`src/rtl/apb_pkg.sv`:
```
// Shared types and constants for the APB register slave.
// Holds the FSM state enum and the legal data-width constants.
package apb_pkg;

  typedef enum logic [1:0] {
    IDLE   = 2'd0,
    SETUP  = 2'd1,
    ACCESS = 2'd2
  } apb_state_e;

  localparam int unsigned DW_8  = 8;
  localparam int unsigned DW_16 = 16;
  localparam int unsigned DW_32 = 32;

  // Number of byte-offset address bits for a given data width.
  function automatic int unsigned lane_bits(
    input int unsigned dw
  );
    int unsigned lb;
    lb = 2;
    if (dw == DW_8) lb = 0;
    else if (dw == DW_16) lb = 1;
    else if (dw == DW_32) lb = 2;
    return lb;
  endfunction

endpackage

```
`src/rtl/apb_wait_cnt.sv`:
```
// Loadable down-counter for APB access wait states.
// Ports: clock, reset_n, load, dec, load_val[W], zero (count == 0).
module apb_wait_cnt #(
  parameter int W = 1
) (
  input  logic         clock,
  input  logic         reset_n,
  input  logic         load,
  input  logic         dec,
  input  logic [W-1:0] load_val,
  output logic         zero
);

  logic [W-1:0] cnt_q;

  always_ff @(posedge clock or negedge reset_n) begin
    if (!reset_n) begin
      cnt_q <= '0;
    end else if (load) begin
      cnt_q <= load_val;
    end else if (dec && cnt_q != '0) begin
      cnt_q <= cnt_q - W'(1);
    end
  end

  assign zero = (cnt_q == '0);

endmodule

```
`src/rtl/apb_slave_regs.sv`:
```
// APB register-file slave with configurable wait states.
// Ports: clock, reset_n, sel, enable, write, addr, wdata -> rdata, ready,
// slverr, regs_q (flattened). Macro APB_SLVERR_EN enables slverr.
module apb_slave_regs
  import apb_pkg::*;
#(
  parameter int ADDR_W      = 32,
  parameter int DATA_W      = 32,
  parameter int NUM_REGS    = 8,
  parameter int WAIT_STATES = 0
) (
  input  logic                       clock,
  input  logic                       reset_n,
  input  logic                       sel,
  input  logic                       enable,
  input  logic                       write,
  input  logic [ADDR_W-1:0]          addr,
  input  logic [DATA_W-1:0]          wdata,
  output logic [DATA_W-1:0]          rdata,
  output logic                       ready,
  output logic                       slverr,
  output logic [NUM_REGS*DATA_W-1:0] regs_q
);

  localparam int LB = int'(lane_bits(DATA_W));
  localparam int CW =
    (WAIT_STATES < 1) ? 1 : $clog2(WAIT_STATES + 1);

  apb_state_e state_q, state_d;

  logic              cap;
  logic              ready_i;
  logic              cnt_zero;
  logic              commit;
  logic              wr_q;
  logic              bad_q;
  logic [ADDR_W-1:0] idx_q;
  logic [DATA_W-1:0] wd_q;
  logic [DATA_W-1:0] hold_q;
  logic [DATA_W-1:0] rd_sel;
  logic [DATA_W-1:0] rd_val;
  logic [ADDR_W-1:0] idx;
  logic              in_rng;
  logic              mis;

  logic [DATA_W-1:0] mem [NUM_REGS];

  assign idx    = addr >> LB;
  assign in_rng =
    ({1'b0, idx} < (ADDR_W+1)'(NUM_REGS));

  if (LB > 0) begin : g_mis
    assign mis = |addr[LB-1:0];
  end else begin : g_nomis
    assign mis = 1'b0;
  end

  apb_wait_cnt #(
    .W (CW)
  ) u_wait (
    .clock    (clock),
    .reset_n  (reset_n),
    .load     (state_q == SETUP),
    .dec      (state_q == ACCESS),
    .load_val (CW'(WAIT_STATES)),
    .zero     (cnt_zero)
  );

  assign ready_i = (state_q == ACCESS) && cnt_zero;
  assign commit  = ready_i && wr_q && !bad_q;

  always_comb begin
    state_d = state_q;
    cap     = 1'b0;
    unique case (state_q)
      IDLE: begin
        // enable without a prior setup phase is ignored
        if (sel && !enable) begin
          state_d = SETUP;
          cap     = 1'b1;
        end
      end
      SETUP: begin
        state_d = ACCESS;
      end
      ACCESS: begin
        if (ready_i) begin
          if (sel && !enable) begin
            state_d = SETUP;
            cap     = 1'b1;
          end else begin
            state_d = IDLE;
          end
        end else if (!sel) begin
          state_d = IDLE;
        end
      end
      default: begin
        state_d = IDLE;
      end
    endcase
  end

  always_comb begin
    rd_sel = '0;
    for (int i = 0; i < NUM_REGS; i++) begin
      if (idx_q == ADDR_W'(i)) rd_sel = mem[i];
    end
    rd_val = bad_q ? '0 : rd_sel;
  end

  // The request is latched at setup because the
  // bus may already carry the next setup phase
  // during our ready cycle.
  always_ff @(posedge clock or negedge reset_n) begin
    if (!reset_n) begin
      state_q <= IDLE;
      wr_q    <= 1'b0;
      bad_q   <= 1'b0;
      idx_q   <= '0;
      wd_q    <= '0;
      hold_q  <= '0;
    end else begin
      state_q <= state_d;
      if (cap) begin
        wr_q  <= write;
        idx_q <= idx;
        bad_q <= mis | !in_rng;
        wd_q  <= wdata;
      end
      if (ready_i) hold_q <= rd_val;
    end
  end

  always_ff @(posedge clock or negedge reset_n) begin
    if (!reset_n) begin
      for (int i = 0; i < NUM_REGS; i++) begin
        mem[i] <= '0;
      end
    end else if (commit) begin
      for (int i = 0; i < NUM_REGS; i++) begin
        if (idx_q == ADDR_W'(i)) mem[i] <= wd_q;
      end
    end
  end

  for (genvar g = 0; g < NUM_REGS; g++) begin : g_flat
    assign regs_q[g*DATA_W +: DATA_W] = mem[g];
  end

  // Outputs come only from registered state.
  assign ready = ready_i;
  assign rdata = ready_i ? rd_val : hold_q;

`ifdef APB_SLVERR_EN
  assign slverr = ready_i & bad_q;
`else
  assign slverr = 1'b0;
`endif

endmodule

```
`config.mk`:
```
export PLATFORM = ihp-sg13g2
export DESIGN_NAME = apb_slave_regs
export DESIGN_NICKNAME = d
export VERILOG_FILES = /design/src/rtl/apb_pkg.sv /design/src/rtl/apb_wait_cnt.sv /design/src/rtl/apb_slave_regs.sv
export SDC_FILE = /design/constraint.sdc
export NUM_CORES = 1
export LEC_CHECK = 0
export BUFFER_PORTS_ARGS = -buffer_cell sg13g2_buf_4
export CORE_MARGIN = 22
export CORE_UTILIZATION = 40
export CTS_BUF_LIST = sg13g2_buf_2 sg13g2_buf_4 sg13g2_buf_8
export CTS_CLUSTER_SIZE = 4
export DETAILED_ROUTE_END_ITERATION = 7
export SLEW_MARGIN = 0
export SYNTH_ARGS = -nofsm -noshare
export SYNTH_HDL_FRONTEND = slang
export SYNTH_SLANG_ARGS = --single-unit
```
`constraint.sdc`:
```
create_clock -name clock -period 1.8 [get_ports clock]
set_input_delay 0 -clock clock [delete_from_list [all_inputs] [get_ports clock]]
set_output_delay 0 -clock clock [all_outputs]
set_load 0.01 [all_outputs]
```
## Yosys cells after proc, flatten, opt, wreduce, memory -nomap -nowiden

Cells that the tools add are included.

| word-level totals | value |
|---|---|
| register bits | 355 |
| output and inout port bits | 290 |
| word-level logic and storage cells | 71 |

| operators by class | value |
|---|---|
| $add $sub $neg | 1 |
| order comparisons | 1 |
| equality and inequality tests | 11 |
| multiplexer cells | 20 |
| bitwise logic cells | 2 |
| reduce and logical (&&, ||, !) cells | 21 |

Operators with widths:

| operator | count |
|---|---|
| $mux 32 | 10 |
| $eq 30x3->1 const B | 4 |
| $eq 30x2->1 const B | 2 |
| $logic_not 32->1 | 1 |
| $eq 30x1->1 const B | 1 |
| $lt 30x4->1 const B | 1 |
| $reduce_and 2->1 | 9 |
| $mux 2 | 3 |
| $pmux 2 s3 | 1 |
| $logic_and 1x1->1 | 5 |
| $mux 1 | 5 |
| $logic_not 1->1 | 3 |
| $ne 3x3->1 const B | 1 |
| $eq 2x1->1 const B | 1 |
| $eq 2x2->1 const B | 1 |
| $logic_not 2->1 | 1 |
| $ne 2x2->1 const B | 1 |
| $pmux 1 s2 | 1 |
| $reduce_bool 2->1 | 1 |
| $reduce_or 2->1 | 1 |
| $not 1->1 | 1 |
| $or 1x1->1 | 1 |
| $sub 1x1->1 const B | 1 |

## Longest topological paths before layout

Gate-level depths: netlist (run 1).

| depth | value |
|---|---|
| depth after elaboration | 11 |
| gate-level depth with buffers | 11 |

## Cells and area by module

From an unflattened synthesis (run 1), not the netlist that was laid out.

| unflattened totals | value |
|---|---|
| cells, all modules | 1060 |
| area, all modules | 28776.4 um^2 |

Modules (own cells, without submodules):

| module | times used | cells each | area an instance (um^2) | sequential area each (um^2) |
|---|---|---|---|---|
| apb_slave_regs | 1 | 1055 | 28696.6 | 17342.0 |
| apb_wait_cnt | 1 | 5 | 79.8 | 49.0 |

## Worst setup path after synthesis (run 1)

Ideal clock, no wire load.

| timing | value |
|---|---|
| kind | reg2reg |
| start | register idx_q[15] |
| end | register mem (netlist bit regs_q[225]) |
| setup time | 0.122 ns |
| data arrival time | 1.492 ns |
| slack | 0.185 ns |
| cell stages (with the launch flop) | 9 |
| clock period less this slack | 1.615 ns |
| cells stage by stage | dfrbpq_1 > or4_1 > buf_2 > or3_1 > buf_4 > buf_2 > nor4_2 > buf_8 > mux2_1 |

| on the way | value |
|---|---|
| word-level cells in the longest chain between the ends | 2 |

RTL lines:

| element | line | text |
|---|---|---|
| start, declared | apb_slave_regs.sv:37 | `logic [ADDR_W-1:0] idx_q;` |
| start signal, assigned | apb_slave_regs.sv:127 | `idx_q <= idx;` |
| $eq 30x3->1 | apb_slave_regs.sv:142 | `if (idx_q == ADDR_W'(i)) mem[i] <= wd_q;` |
| $reduce_and 2->1 (no line) | - |  |
| end signal, assigned by index | apb_slave_regs.sv:142 |  |
| end, declared | apb_slave_regs.sv:46 | `logic [DATA_W-1:0] mem [NUM_REGS];` |

Every way passes these cells.
A chain may end at the register's enable or synchronous reset.

## Final worst setup path (run 1)

| timing | value |
|---|---|
| start | register idx_q[12] |
| end | register hold_q[16] |

| on the way | value |
|---|---|
| word-level cells in the longest chain between the ends | 11 |

RTL lines:

| element | line | text |
|---|---|---|
| $logic_not 32->1 | apb_slave_regs.sv:107 | `if (idx_q == ADDR_W'(i)) rd_sel = mem[i];` |
| $mux 32 (7 in a row) | apb_slave_regs.sv:107 |  |
| $mux 32 (*) | apb_slave_regs.sv:107 |  |
| $mux 32 (*) | apb_slave_regs.sv:109 | `rd_val = bad_q ? '0 : rd_sel;` |
| $mux 32 (*) | - |  |
| end signal, assigned | apb_slave_regs.sv:131 | `if (ready_i) hold_q <= rd_val;` |
| end, declared | apb_slave_regs.sv:39 | `logic [DATA_W-1:0] hold_q;` |

Mark *: on every way between the ends. The rest lies on a longest branch, timed or not.

==> results.md, run 1 <==
- Inst Count DP: 1772
- Arrival time of the worst setup path: 2.25 ns
- Detailed Routing Iterations Pass 1: 5
- Min Tclk post-route: 2.02 ns
- Via count: 13700
- Initial core utilization: 0.403
- Inserted Clock Buffers: 106
- DR WL Metal4: 4700 um
- CTS Root Cell: buf_8
- Post-Syn Area: 29200 sq um
- First-pass GRT wire length: 128000 um
- Max cap viols: 0
- CTS tree: done
- Failing checks: fanout limit, setup timing
- Core footprint: 72400 sq um
- Clk sinks: 355
- IO Port Bufs: 357
- Non-filler cells, final: 2047
- Die footprint: 98600 sq um
- Final Power: 0.0194 W
- Most used DFF post-synth: dfrbpq_1
- Fmax: 0.496 GHz
- RSZ-0062 raised after global routing: yes
- Worst setup EP type: register
- Worst Tran Pin Value: 0.308 ns
- Cell Chain, Critical Path: or4_1 > or3_2 > buf_8 > nor3_2 > buf_8 > a22oi_1 > a221oi_1 > or2_1 > buf_1 > buf_1 > buf_1 > buf_2 > buf_2 > buf_1
- IO Pins: 359
- Max-slew violations: 0
- Hold Crit Class: input port to register
- TAP cells: 0
- WS Path Type: register to register
- Rel. slew slack: 0.877
- Required time of the worst setup path: 2.03 ns
- Metal2 wire length: 46700 um
- Dpl hpwl: 70900 um
- Syn nets: 1337
- DRT antenna net count: 0
- Fin Clk Skew: 0.0152 ns
- Die X: 314 um
- Row Count: 71
- Fin crit share: 1.12
- Post-route setup slack: -0.215 ns
- Top-count cell post-synth: dfrbpq_1
- Vias/cell: 6.68
- Pwr Density: 466 nW/um^2
- Residual DRC: 0
- Pleak: 2340 nW
- Nets: 2110
- CP max stage cell: or3_2
- 1st-iter DRT viols: 949
- GP Congestion: 0.568
- Top cell type's share of synthesized area: 0.596
- Status: finished with violations
- Max-fanout violation count: 1
- Mapped Cells: 1268
- Area contributors post-synth: dfrbpq_1, mux2_1, a22oi_1
- Final Hold Fails: 0
- H-tree levels: 4
- Share of cells above drive strength 1: 0.327
- GR Util All Layers: 0.119
- Worst path bufs/invs: 8
- Remaining Overflow, GRT: 0
- #FFs+latches synth: 355
- Top cell by count, worst path: buf_1
- Chip height: 314 um
- Worst vdd ir: 23400 uV
- Mean post-synth cell area: 23.0 sq um
- Largest area contributor in the synthesized netlist: dfrbpq_1
- Layout area overhead: 42.6%
- Wire length per cell: 45.0 um
- Initial antenna violation count: 0
- Synth top cells by count: dfrbpq_1, mux2_1, buf_1, a22oi_1, nand2_1
- Reg clk slew, reported paths: 0.02 ns
- Crit path largest cell delay: 0.29 ns
- Number of fill cells: 3560
- Cell variety after synth: 32
- Cell family with most CP delay: simple AND/OR/NAND/NOR gates
- Final WL: 92200 um
- Vias in the first global route: 14100
- Metal3 wire length: 40700 um
- Startpoint types: register
- Worst-Skew Late Latency: 0.36 ns
- Register area share after synthesis: 0.596
- Worst-case clock buffer depth: 3
- Number of antenna diodes: 0
- Yosys warnings: 1
- Crit path max fanout: 7
- Setup Viol. Count Final: 88
- Pin count of the biggest net entering global routing: 17
[where the power goes]
group	switching [W]	internal, W
Combinational	0.000683	0.000510
Sequential	0.000128	0.0110
Clock	0.00250	0.00458
[layout by cell type, fill, tap and decap left out, drive strengths merged, types with 10 or more instances in the layout]
cell         count
a21o            16
nor2            16
buf            843
nor4            19
a22oi           73
dlygate4sd3     66
nor3            20
nand3           37
a221oi          25
nand2b          22
mux2           336
and4            12
nand4           24
or2             10
inv             11
nand2           50
dfrbpq         355
o21ai           38
a21oi           42
and2            10
[logic make-up after synthesis]
group                  synth area share
other                          0.000249
flip-flops                        0.596
AND/OR/NAND/NOR                  0.0813
multiplexers                      0.209
AO/OA/AOI/OAI                    0.0715
buffers and inverters            0.0414
[metrics by stage]
stage               area [sq um]  setup TNS, ns  hold slack [ns]  utilization  setup WS (ns)
CTS                        40500          -3.81          0.00363        0.560         -0.172
floorplan                  29200              0           0.0956            -          0.185
detailed placement         35700          -3.79            0.178        0.493         -0.155
global placement           35700          -3.60            0.176        0.493         -0.149
global route               41600         -12.34           0.0174        0.575         -0.293
finish                     41600          -4.74           0.0388        0.575         -0.215
[flip-flops by register name, summed over array words and instances (netlist names)]
name          count
state_q           2
idx_q            30
wd_q             32
regs_q          256
bad_q             1
wr_q              1
hold_q           32
u_wait.cnt_q      1
[path summary, 6_finish.rpt]
path	slack [ns]	to	depth (start not counted)	from
worst max-delay path	-0.22	hold_q[16]	14	idx_q[12]
worst min-delay path	0.04	bad_q	5	addr[0]
worst max register to register	-0.22	hold_q[16]	14	idx_q[12]
worst min register to register	0.31	hold_q[2]	2	hold_q[2]
max in group asynchronous	0.81	regs_q[10]	5	reset_n
min in group asynchronous	0.38	regs_q[155]	3	reset_n
[layout make-up]
| type | count | area (sq um) | area share |
|---|---|---|---|
| clock buffer | 113 | 2670 | 0.0641 |
| clock inverter | 1 | 5.44 | 0.000131 |
| inverter | 10 | 54.4 | 0.00131 |
| multi-input combinational | 771 | 10800 | 0.259 |
| sequential | 355 | 17400 | 0.418 |
| tie | 1 | 7.26 | 0.000174 |
| timing repair buffer | 796 | 10700 | 0.257 |
[metal layers]
metal / global-route usage / part of all wire
Metal5: 0 / 0.00085
Metal4: 0.00673 / 0.051
Metal3: 0.190 / 0.44
Metal2: 0.291 / 0.51
[worst min-delay path, cell delays in order]
cell and delay [ns]:
buf_4 0.06, nor4_1 0.04, nand4_1 0.04, o21ai_1 0.12, o21ai_1 0.06
[timing repair]
action                                 4_1_cts  5_1_grt
pin swaps                                   55       47
endpoints found under the hold margin       66        0
gates resized for setup                    107       88
setup endpoints to repair                   68      204
setup buffers                               61       42
hold buffers                                66        0
gates cloned                                 0        0
Power figures use the tool's default switching activity.
==> run 2, diff against run 1 <==
--- a/config.mk
+++ b/config.mk
@@ -6,6 +6,7 @@
 export NUM_CORES = 1
 export LEC_CHECK = 0
 export BUFFER_PORTS_ARGS = -buffer_cell sg13g2_buf_4
+export CORE_ASPECT_RATIO = 0.8
 export CORE_MARGIN = 22
 export CORE_UTILIZATION = 40
 export CTS_BUF_LIST = sg13g2_buf_2 sg13g2_buf_4 sg13g2_buf_8
==> run 2 against run 1 <==
Effect of this change: clock-buffer cell count unchanged; design area shrank 0.47%; clock skew is 0.0048 ns lower; critical path type unchanged; routed wire length decreased by 1.7%; via count fell by 2.5%; fmax increased by 3.1%; worst setup slack improved by 0.061 ns; largest power group unchanged; die area is 0.15% higher; total power shrank 0.13%; critical endpoint is now hold_q[0]; the flow still finishes with violations (fanout limit, setup timing); register-to-register slack better by 0.06 ns; sequential power about the same.
==> results.md, run 2 (synthesis results as in run 1) <==
- Status: finished with violations
- Failing checks: fanout limit, setup timing
- Initial antenna violation count: 0 (unchanged)
- Startpoint types: register
- Worst-Skew Late Latency: 0.35 ns (about the same)
- Pleak: 2300 nW (-1.4%)
- Final Power: 0.0194 W (-0.13%)
- Max cap viols: 0 (unchanged)
- Setup TNS: -5.48 ns (-0.740 ns)
- Pwr Density: 468 nW/um^2 (+0.34%)
- Clk sinks: 355 (unchanged)
- Pin count of the biggest net entering global routing: 17 (unchanged)
- Min Tclk post-route: 1.95 ns (-0.0612 ns)
- GR Util All Layers: 0.117 (-0.00229)
- CTS tree: done
- Non-filler cells, final: 2032 (-0.73%)
- RSZ-0062 raised after global routing: yes
- Fin Clk Skew: 0.0104 ns (-0.00477 ns)
- Final WL: 90600 um (-1.7%)
- Rel. slew slack: 0.868 (-0.00935)
- Hold Crit Class: input port to asynchronous set/reset pin
- H-tree levels: 4 (unchanged)
- DRT antenna net count: 0 (unchanged)
- Required time of the worst setup path: 2.02 ns (about the same)
- Max-slew violations: 0 (unchanged)
- IO Pins: 359 (unchanged)
- Post-route setup slack: -0.154 ns (+0.0612 ns)
- Reg clk slew, reported paths: 0.03 ns (about the same)
- Post-route cell area: 41400 sq um (-0.47%)
- Via count: 13300 (-2.5%)
- Largest register FFs: 256 (unchanged)
- Layout area overhead: 42.0%
- Wire length per cell: 44.6 um (-0.95%)
- Die X: 346 um (+10%)
- Setup Viol. Count Final: 81 (-8.0%)
- Worst-case clock buffer depth: 3 (unchanged)
- Fmax: 0.512 GHz (+3.1%)
- Share of cells above drive strength 1: 0.335 (+0.00734)
- Inserted Clock Buffers: 106 (unchanged)
- First-pass GRT wire length: 127000 um (-0.75%)
- Max-fanout violation count: 1 (unchanged)
- Worst vdd ir: 7280 uV (-69%)
- Initial core utilization: 0.406 (+0.00344)
- 1st-iter DRT viols: 723 (-24%)
- Inst Count DP: 1769 (-0.17%)
- Worst Tran Pin Value: 0.331 ns (+0.0234 ns)
- Dpl hpwl: 70000 um (-1.3%)
- Nets: 2095 (-0.71%)
- Commonest non-fill, non-tap cell in the layout: buf_4
- Vias/cell: 6.56 (-1.8%)
- Fin crit share: 1.09 (-0.0340)
- Worst setup EP type: register
- GP Congestion: 0.605 (+6.6%)
- Row Count: 63 (-11%)
- Residual DRC: 0 (unchanged)
- TAP cells: 0 (unchanged)
- Core footprint: 71800 sq um (-0.85%)
- DP Area: 35800 sq um (+0.30%)
- Number of antenna diodes: 0 (unchanged)
- Number of fill cells: 3559 (-0.028%)
- Post-layout util: 0.577 (+0.00218)
- Area occupied by multi-input gates: 10800 sq um (+0.20%)
- Detailed Routing Iterations Pass 1: 4 (-1)
- WS Path Type: register to register
- Remaining Overflow, GRT: 0 (unchanged)
- Vias in the first global route: 14100 (+0.18%)
- Crit path max fanout: 7 (unchanged)
- Chip height: 285 um (-9.1%)
- CTS Root Cell: buf_8
- Highest-count cells in the layout ignoring fill and taps: buf_4, dfrbpq_1, mux2_1, buf_1, buf_8
- Sequential cell area: 17400 sq um (about the same)
- IO Port Bufs: 357 (unchanged)
- Die footprint: 98700 sq um (+0.15%)
- Final Hold Fails: 0 (unchanged)
- Arrival time of the worst setup path: 2.18 ns (-0.07 ns)
## run 2: what timing repair did
action                                  4_1_cts  5_1_grt
hold buffers                                 67        0
pin swaps                                    46       48
gates resized for setup                     135       62
endpoints found under the setup margin       58      219
hold endpoints to repair                     66        0
setup buffers                                72       30
## run 2: report_power, final
| part | internal, W | switching (W) |
|---|---|---|
| registers | 0.0110 | 0.000139 |
| logic | 0.000519 | 0.000662 |
| clock network | 0.00458 | 0.00248 |
## run 2: layout make-up
class,instances,area share
Timing Repair Buffer,781,0.253
Tie cell,1,0.000175
Sequential cell,355,0.420
Clock buffer,113,0.0644
Clock inverter,1,0.000131
Inverter,10,0.00131
Multi-Input combinational cell,771,0.261
## run 2: worst max-delay path, cell delays in order (launching register included)
cell	delay [ns]
dfrbpq_2	0.19
or4_1	0.25
or3_1	0.23
buf_8	0.12
nor2_2	0.10
buf_8	0.12
buf_8	0.08
a22oi_1	0.07
a221oi_1	0.17
nand2b_2	0.16
buf_1	0.08
buf_1	0.06
buf_1	0.07
buf_1	0.06
buf_1	0.07
## run 2: path summary, 6_finish.rpt
path / from / end / slack [ns] / cells after the start
worst max register to register: idx_q[15] / hold_q[0] / -0.15 / 14
worst max-delay path: idx_q[15] / hold_q[0] / -0.15 / 14
min in group clock: addr[2] / idx_q[0] / 0.22 / 4
max in group asynchronous: reset_n / regs_q[172] / 1.12 / 4
worst min-delay path: reset_n / idx_q[15] / 0.04 / 2
worst min register to register: wd_q[12] / regs_q[44] / 0.30 / 2
## run 2: per-layer routing
metal,wire length [um],vias up,GRT usage
Metal1,-,6459,-
Metal2,43400,6485,0.260
Metal3,44700,381,0.209
Metal4,2510,8,0.00295
Metal5,30,-,0
## run 2: stage by stage
step | setup slack (ns) | hold WS (ns)
floorplan | 0.185 | 0.0956
global placement | -0.0747 | 0.173
detailed placement | -0.0655 | 0.175
CTS | -0.153 | 0.0256
global route | -0.278 | 0.0250
finish | -0.154 | 0.0407
==> run 3, diff against run 2 <==
--- a/config.mk
+++ b/config.mk
@@ -12,7 +12,9 @@
 export CTS_BUF_LIST = sg13g2_buf_2 sg13g2_buf_4 sg13g2_buf_8
 export CTS_CLUSTER_SIZE = 4
 export DETAILED_ROUTE_END_ITERATION = 7
+export HOLD_SLACK_MARGIN = 0.05
 export SLEW_MARGIN = 0
 export SYNTH_ARGS = -nofsm -noshare
 export SYNTH_HDL_FRONTEND = slang
+export SYNTH_HIERARCHICAL = 1
 export SYNTH_SLANG_ARGS = --single-unit
==> run 3 against run 2 <==
Effect of this change: the flow finishes with violations (fanout limit); worst hold slack better by 0.084 ns; clock-buffer cell count stayed put; first-iteration DRC count is 41% lower; synthesized cell count is 16% lower; highest routed layer unchanged.
==> results.md, run 3 <==
- TAP cells: 0 (unchanged)
- Synth top cells by count: dfrbpq_1, mux2_1, buf_1, mux4_1, nand2_1
- Die footprint: 97600 sq um (-1.1%)
- Number of fill cells: 3572 (+0.37%)
- Status: finished with violations
- CTS Root Cell: buf_8
- H-tree levels: 4 (unchanged)
- Pin count of the biggest net entering global routing: 17 (unchanged)
- Inserted Clock Buffers: 106 (unchanged)
- Residual DRC: 0 (unchanged)
- Max cap viols: 0 (unchanged)
- IO Port Bufs: 357 (unchanged)
- R2R setup slack: 0.13 ns (+0.28 ns)
- Wire length per cell: 44.7 um (+0.19%)
- Share of cells above drive strength 1: 0.336 (+0.00160)
- Post-route setup slack: 0.0452 ns (+0.199 ns)
- 1st-iter DRT viols: 426 (-41%)
- Min Tclk post-route: 1.75 ns (-0.199 ns)
- Chip height: 284 um (-0.56%)
- Pleak: 2400 nW (+4.1%)
- Top-count cell post-synth: dfrbpq_1
- IO Pins: 359 (unchanged)
- Fin crit share: 0.975 (-0.111)
- #FFs+latches synth: 355 (unchanged)
- Detailed Routing Iterations Pass 1: 4 (unchanged)
- Fin Clk Skew: 0.0109 ns (+0.000538 ns)
- Worst path bufs/invs: 3 (-5)
- Setup Viol. Count Final: 0 (-100%)
- Most used DFF post-synth: dfrbpq_1
- Final Power: 0.0202 W (+4.2%)
- Crit path largest cell delay: 0.29 ns (+0.04 ns)
- Yosys warnings: 4 (+3)
- Top cell type's share of synthesized area: 0.604 (+0.00788)
- Clk sinks: 355 (unchanged)
- Worst setup EP type: primary output
- Worst vdd ir: 14900 uV (+100%)
- Core footprint: 71300 sq um (-0.64%)
- Initial antenna violation count: 0 (unchanged)
- DRT antenna net count: 0 (unchanged)
- Cell family with most CP delay: buffers and inverters
- Number of antenna diodes: 0 (unchanged)
- CP max stage cell: dfrbpq_1
- Max-slew violations: 0 (unchanged)
- Required time of the worst setup path: 1.80 ns (-0.22 ns)
- Cell variety after synth: 27 (-16%)
- Reg clk slew, reported paths: 0.03 ns (about the same)
- Commonest non-fill, non-tap cell in the layout: buf_4
- Initial core utilization: 0.403 (-0.00276)
- Largest area contributor in the synthesized netlist: dfrbpq_1
- Post-Syn Area: 28800 sq um (-1.3%)
- WP depth: 7 (-7)
- Worst Tran Pin Value: 0.309 ns (-0.0225 ns)
- Register area share after synthesis: 0.604 (+0.00788)
- Remaining Overflow, GRT: 0 (unchanged)
- Via count: 11100 (-16%)
- GR Util All Layers: 0.101 (-0.0154)
- Critical Path End: rdata[31]
- Final Hold Fails: 0 (unchanged)
- Layout area overhead: 35.2%
- Worst-case clock buffer depth: 3 (unchanged)
- Dpl hpwl: 59700 um (-15%)
- Row Count: 63 (unchanged)
- Hold Crit Class: input port to register
- Vias in the first global route: 12400 (-12%)
- Reg2reg end: regs_q[179]
- Worst-Skew Late Latency: 0.34 ns (about the same)
- WS Path Type: register to primary output
- Worst R2R Start: idx_q[14]
- Crit. Startpoint: idx_q[1]
- Top cell by count, worst path: buf_4
- First-pass GRT wire length: 109000 um (-14%)
- Startpoint types: register
- Highest-count cells in the layout ignoring fill and taps: buf_4, dfrbpq_1, mux2_1, buf_8, buf_1
- Crit path max fanout: 8 (+1)
- Mean post-synth cell area: 27.1 sq um (+18%)
- Largest register FFs: 256 (unchanged)
- Pwr Density: 519 nW/um^2 (+11%)
- Vias/cell: 6.48 (-1.3%)
- Mapped Cells: 1060 (-16%)
- R2R depth: 6 (-8)
- Nets: 1782 (-15%)
- GP Congestion: 0.585 (-3.3%)
- Max-fanout violation count: 1 (unchanged)
- CTS tree: done
- Cell Chain, Critical Path: buf_4 > buf_1 > mux4_1 > and2_1 > a21oi_1 > o21ai_1 > buf_4
- Pre-CTS setup slack: 0.0339 ns (+0.0994 ns)
- Area contributors post-synth: dfrbpq_1, mux2_1, mux4_1
- Failing checks: fanout limit
- Arrival time of the worst setup path: 1.75 ns (-0.43 ns)
- Rel. slew slack: 0.877 (+0.00897)
- Fmax: 0.570 GHz (+11%)
- Final WL: 76800 um (-15%)
- Die X: 344 um (-0.58%)
- RSZ-0062 raised after global routing: yes
[run 3: cell types whose count changed in the layout (fill, tap and decap cells not counted), sizes merged, moves of 17 or more]
cell and delta:
buf -140, nand2b -17, a221oi -24, mux4 +53, nand3 -21, a21oi -17
nor3 -19, a22oi -73
[run 3: timing repair]
item	4_1_cts	5_1_grt
hold buffers	71	0
gates cloned	0	0
pin swaps	3	8
endpoints found under the setup margin	30	43
resized for setup	19	13
setup buffers	1	7
hold endpoints to repair	71	0
[run 3: worst reg2reg max path: cells and delay by family (launching register included)]
kind | cells | stage delay, ns
buffers and inverters | 2 | 0.35
flip-flops | 1 | 0.19
multiplexers | 1 | 0.16
AND/OR/NAND/NOR | 3 | 0.86
[run 3: kinds of logic after synthesis]
| kind of cell | after synthesis | synth area share |
|---|---|---|
| buffers and inverters | 107 | 0.0414 |
| other | 1 | 0.000252 |
| flip-flops | 355 | 0.604 |
| AO/OA/AOI/OAI | 58 | 0.0186 |
| AND/OR/NAND/NOR | 141 | 0.0477 |
| multiplexers | 398 | 0.288 |
[run 3: per-stage QoR]
step                      cells  TNS [ns]  cell area [sq um]   util  hold WS [ns]
after floorplan            1061         0              28800      -        0.0956
after global placement     1526         0              34900  0.489         0.176
after detailed placement   1526         0              34900  0.489         0.179
after CTS                  1712         0              38800  0.544        0.0841
after global routing       1719    -0.212              38900  0.545        0.0833
final                      1719         0              38900  0.545         0.125
[run 3: worst min-delay path by stage]
stage                  from   endpoint  depth (start not counted)  slack [ns]
global placement    addr[2]   idx_q[0]                          3        0.18
detailed placement  addr[2]   idx_q[0]                          3        0.18
floorplan           reset_n      bad_q                          0         0.1
global route         enable  idx_q[21]                          5        0.08
finish               enable  idx_q[21]                          5        0.12
CTS                  enable  idx_q[21]                          5        0.08
[run 3: where the power goes]
group / switching (W) / internal [W]
combinational: 0.000823 / 0.00105
sequential: 0.000171 / 0.0111
clock: 0.00249 / 0.00458
[run 3: cell type report]
class / count / area [sq um] / area share
flip-flops and latches: 355 / 17400 / 0.447
clock inverters: 1 / 5.44 / 0.000140
repair buffers: 645 / 8550 / 0.220
clock buffers: 113 / 2670 / 0.0685
inverters: 6 / 32.7 / 0.000840
multi-input cells: 597 / 10200 / 0.263
tie cells: 2 / 14.5 / 0.000373
[run 3: per-layer routing]
metal | global-route usage | vias up | wire, um
Metal5 | 0 | - | 7
Metal4 | 0.000914 | 6 | 1200
Metal3 | 0.175 | 159 | 37000
Metal2 | 0.235 | 5444 | 38600
Metal1 | - | 5525 | -
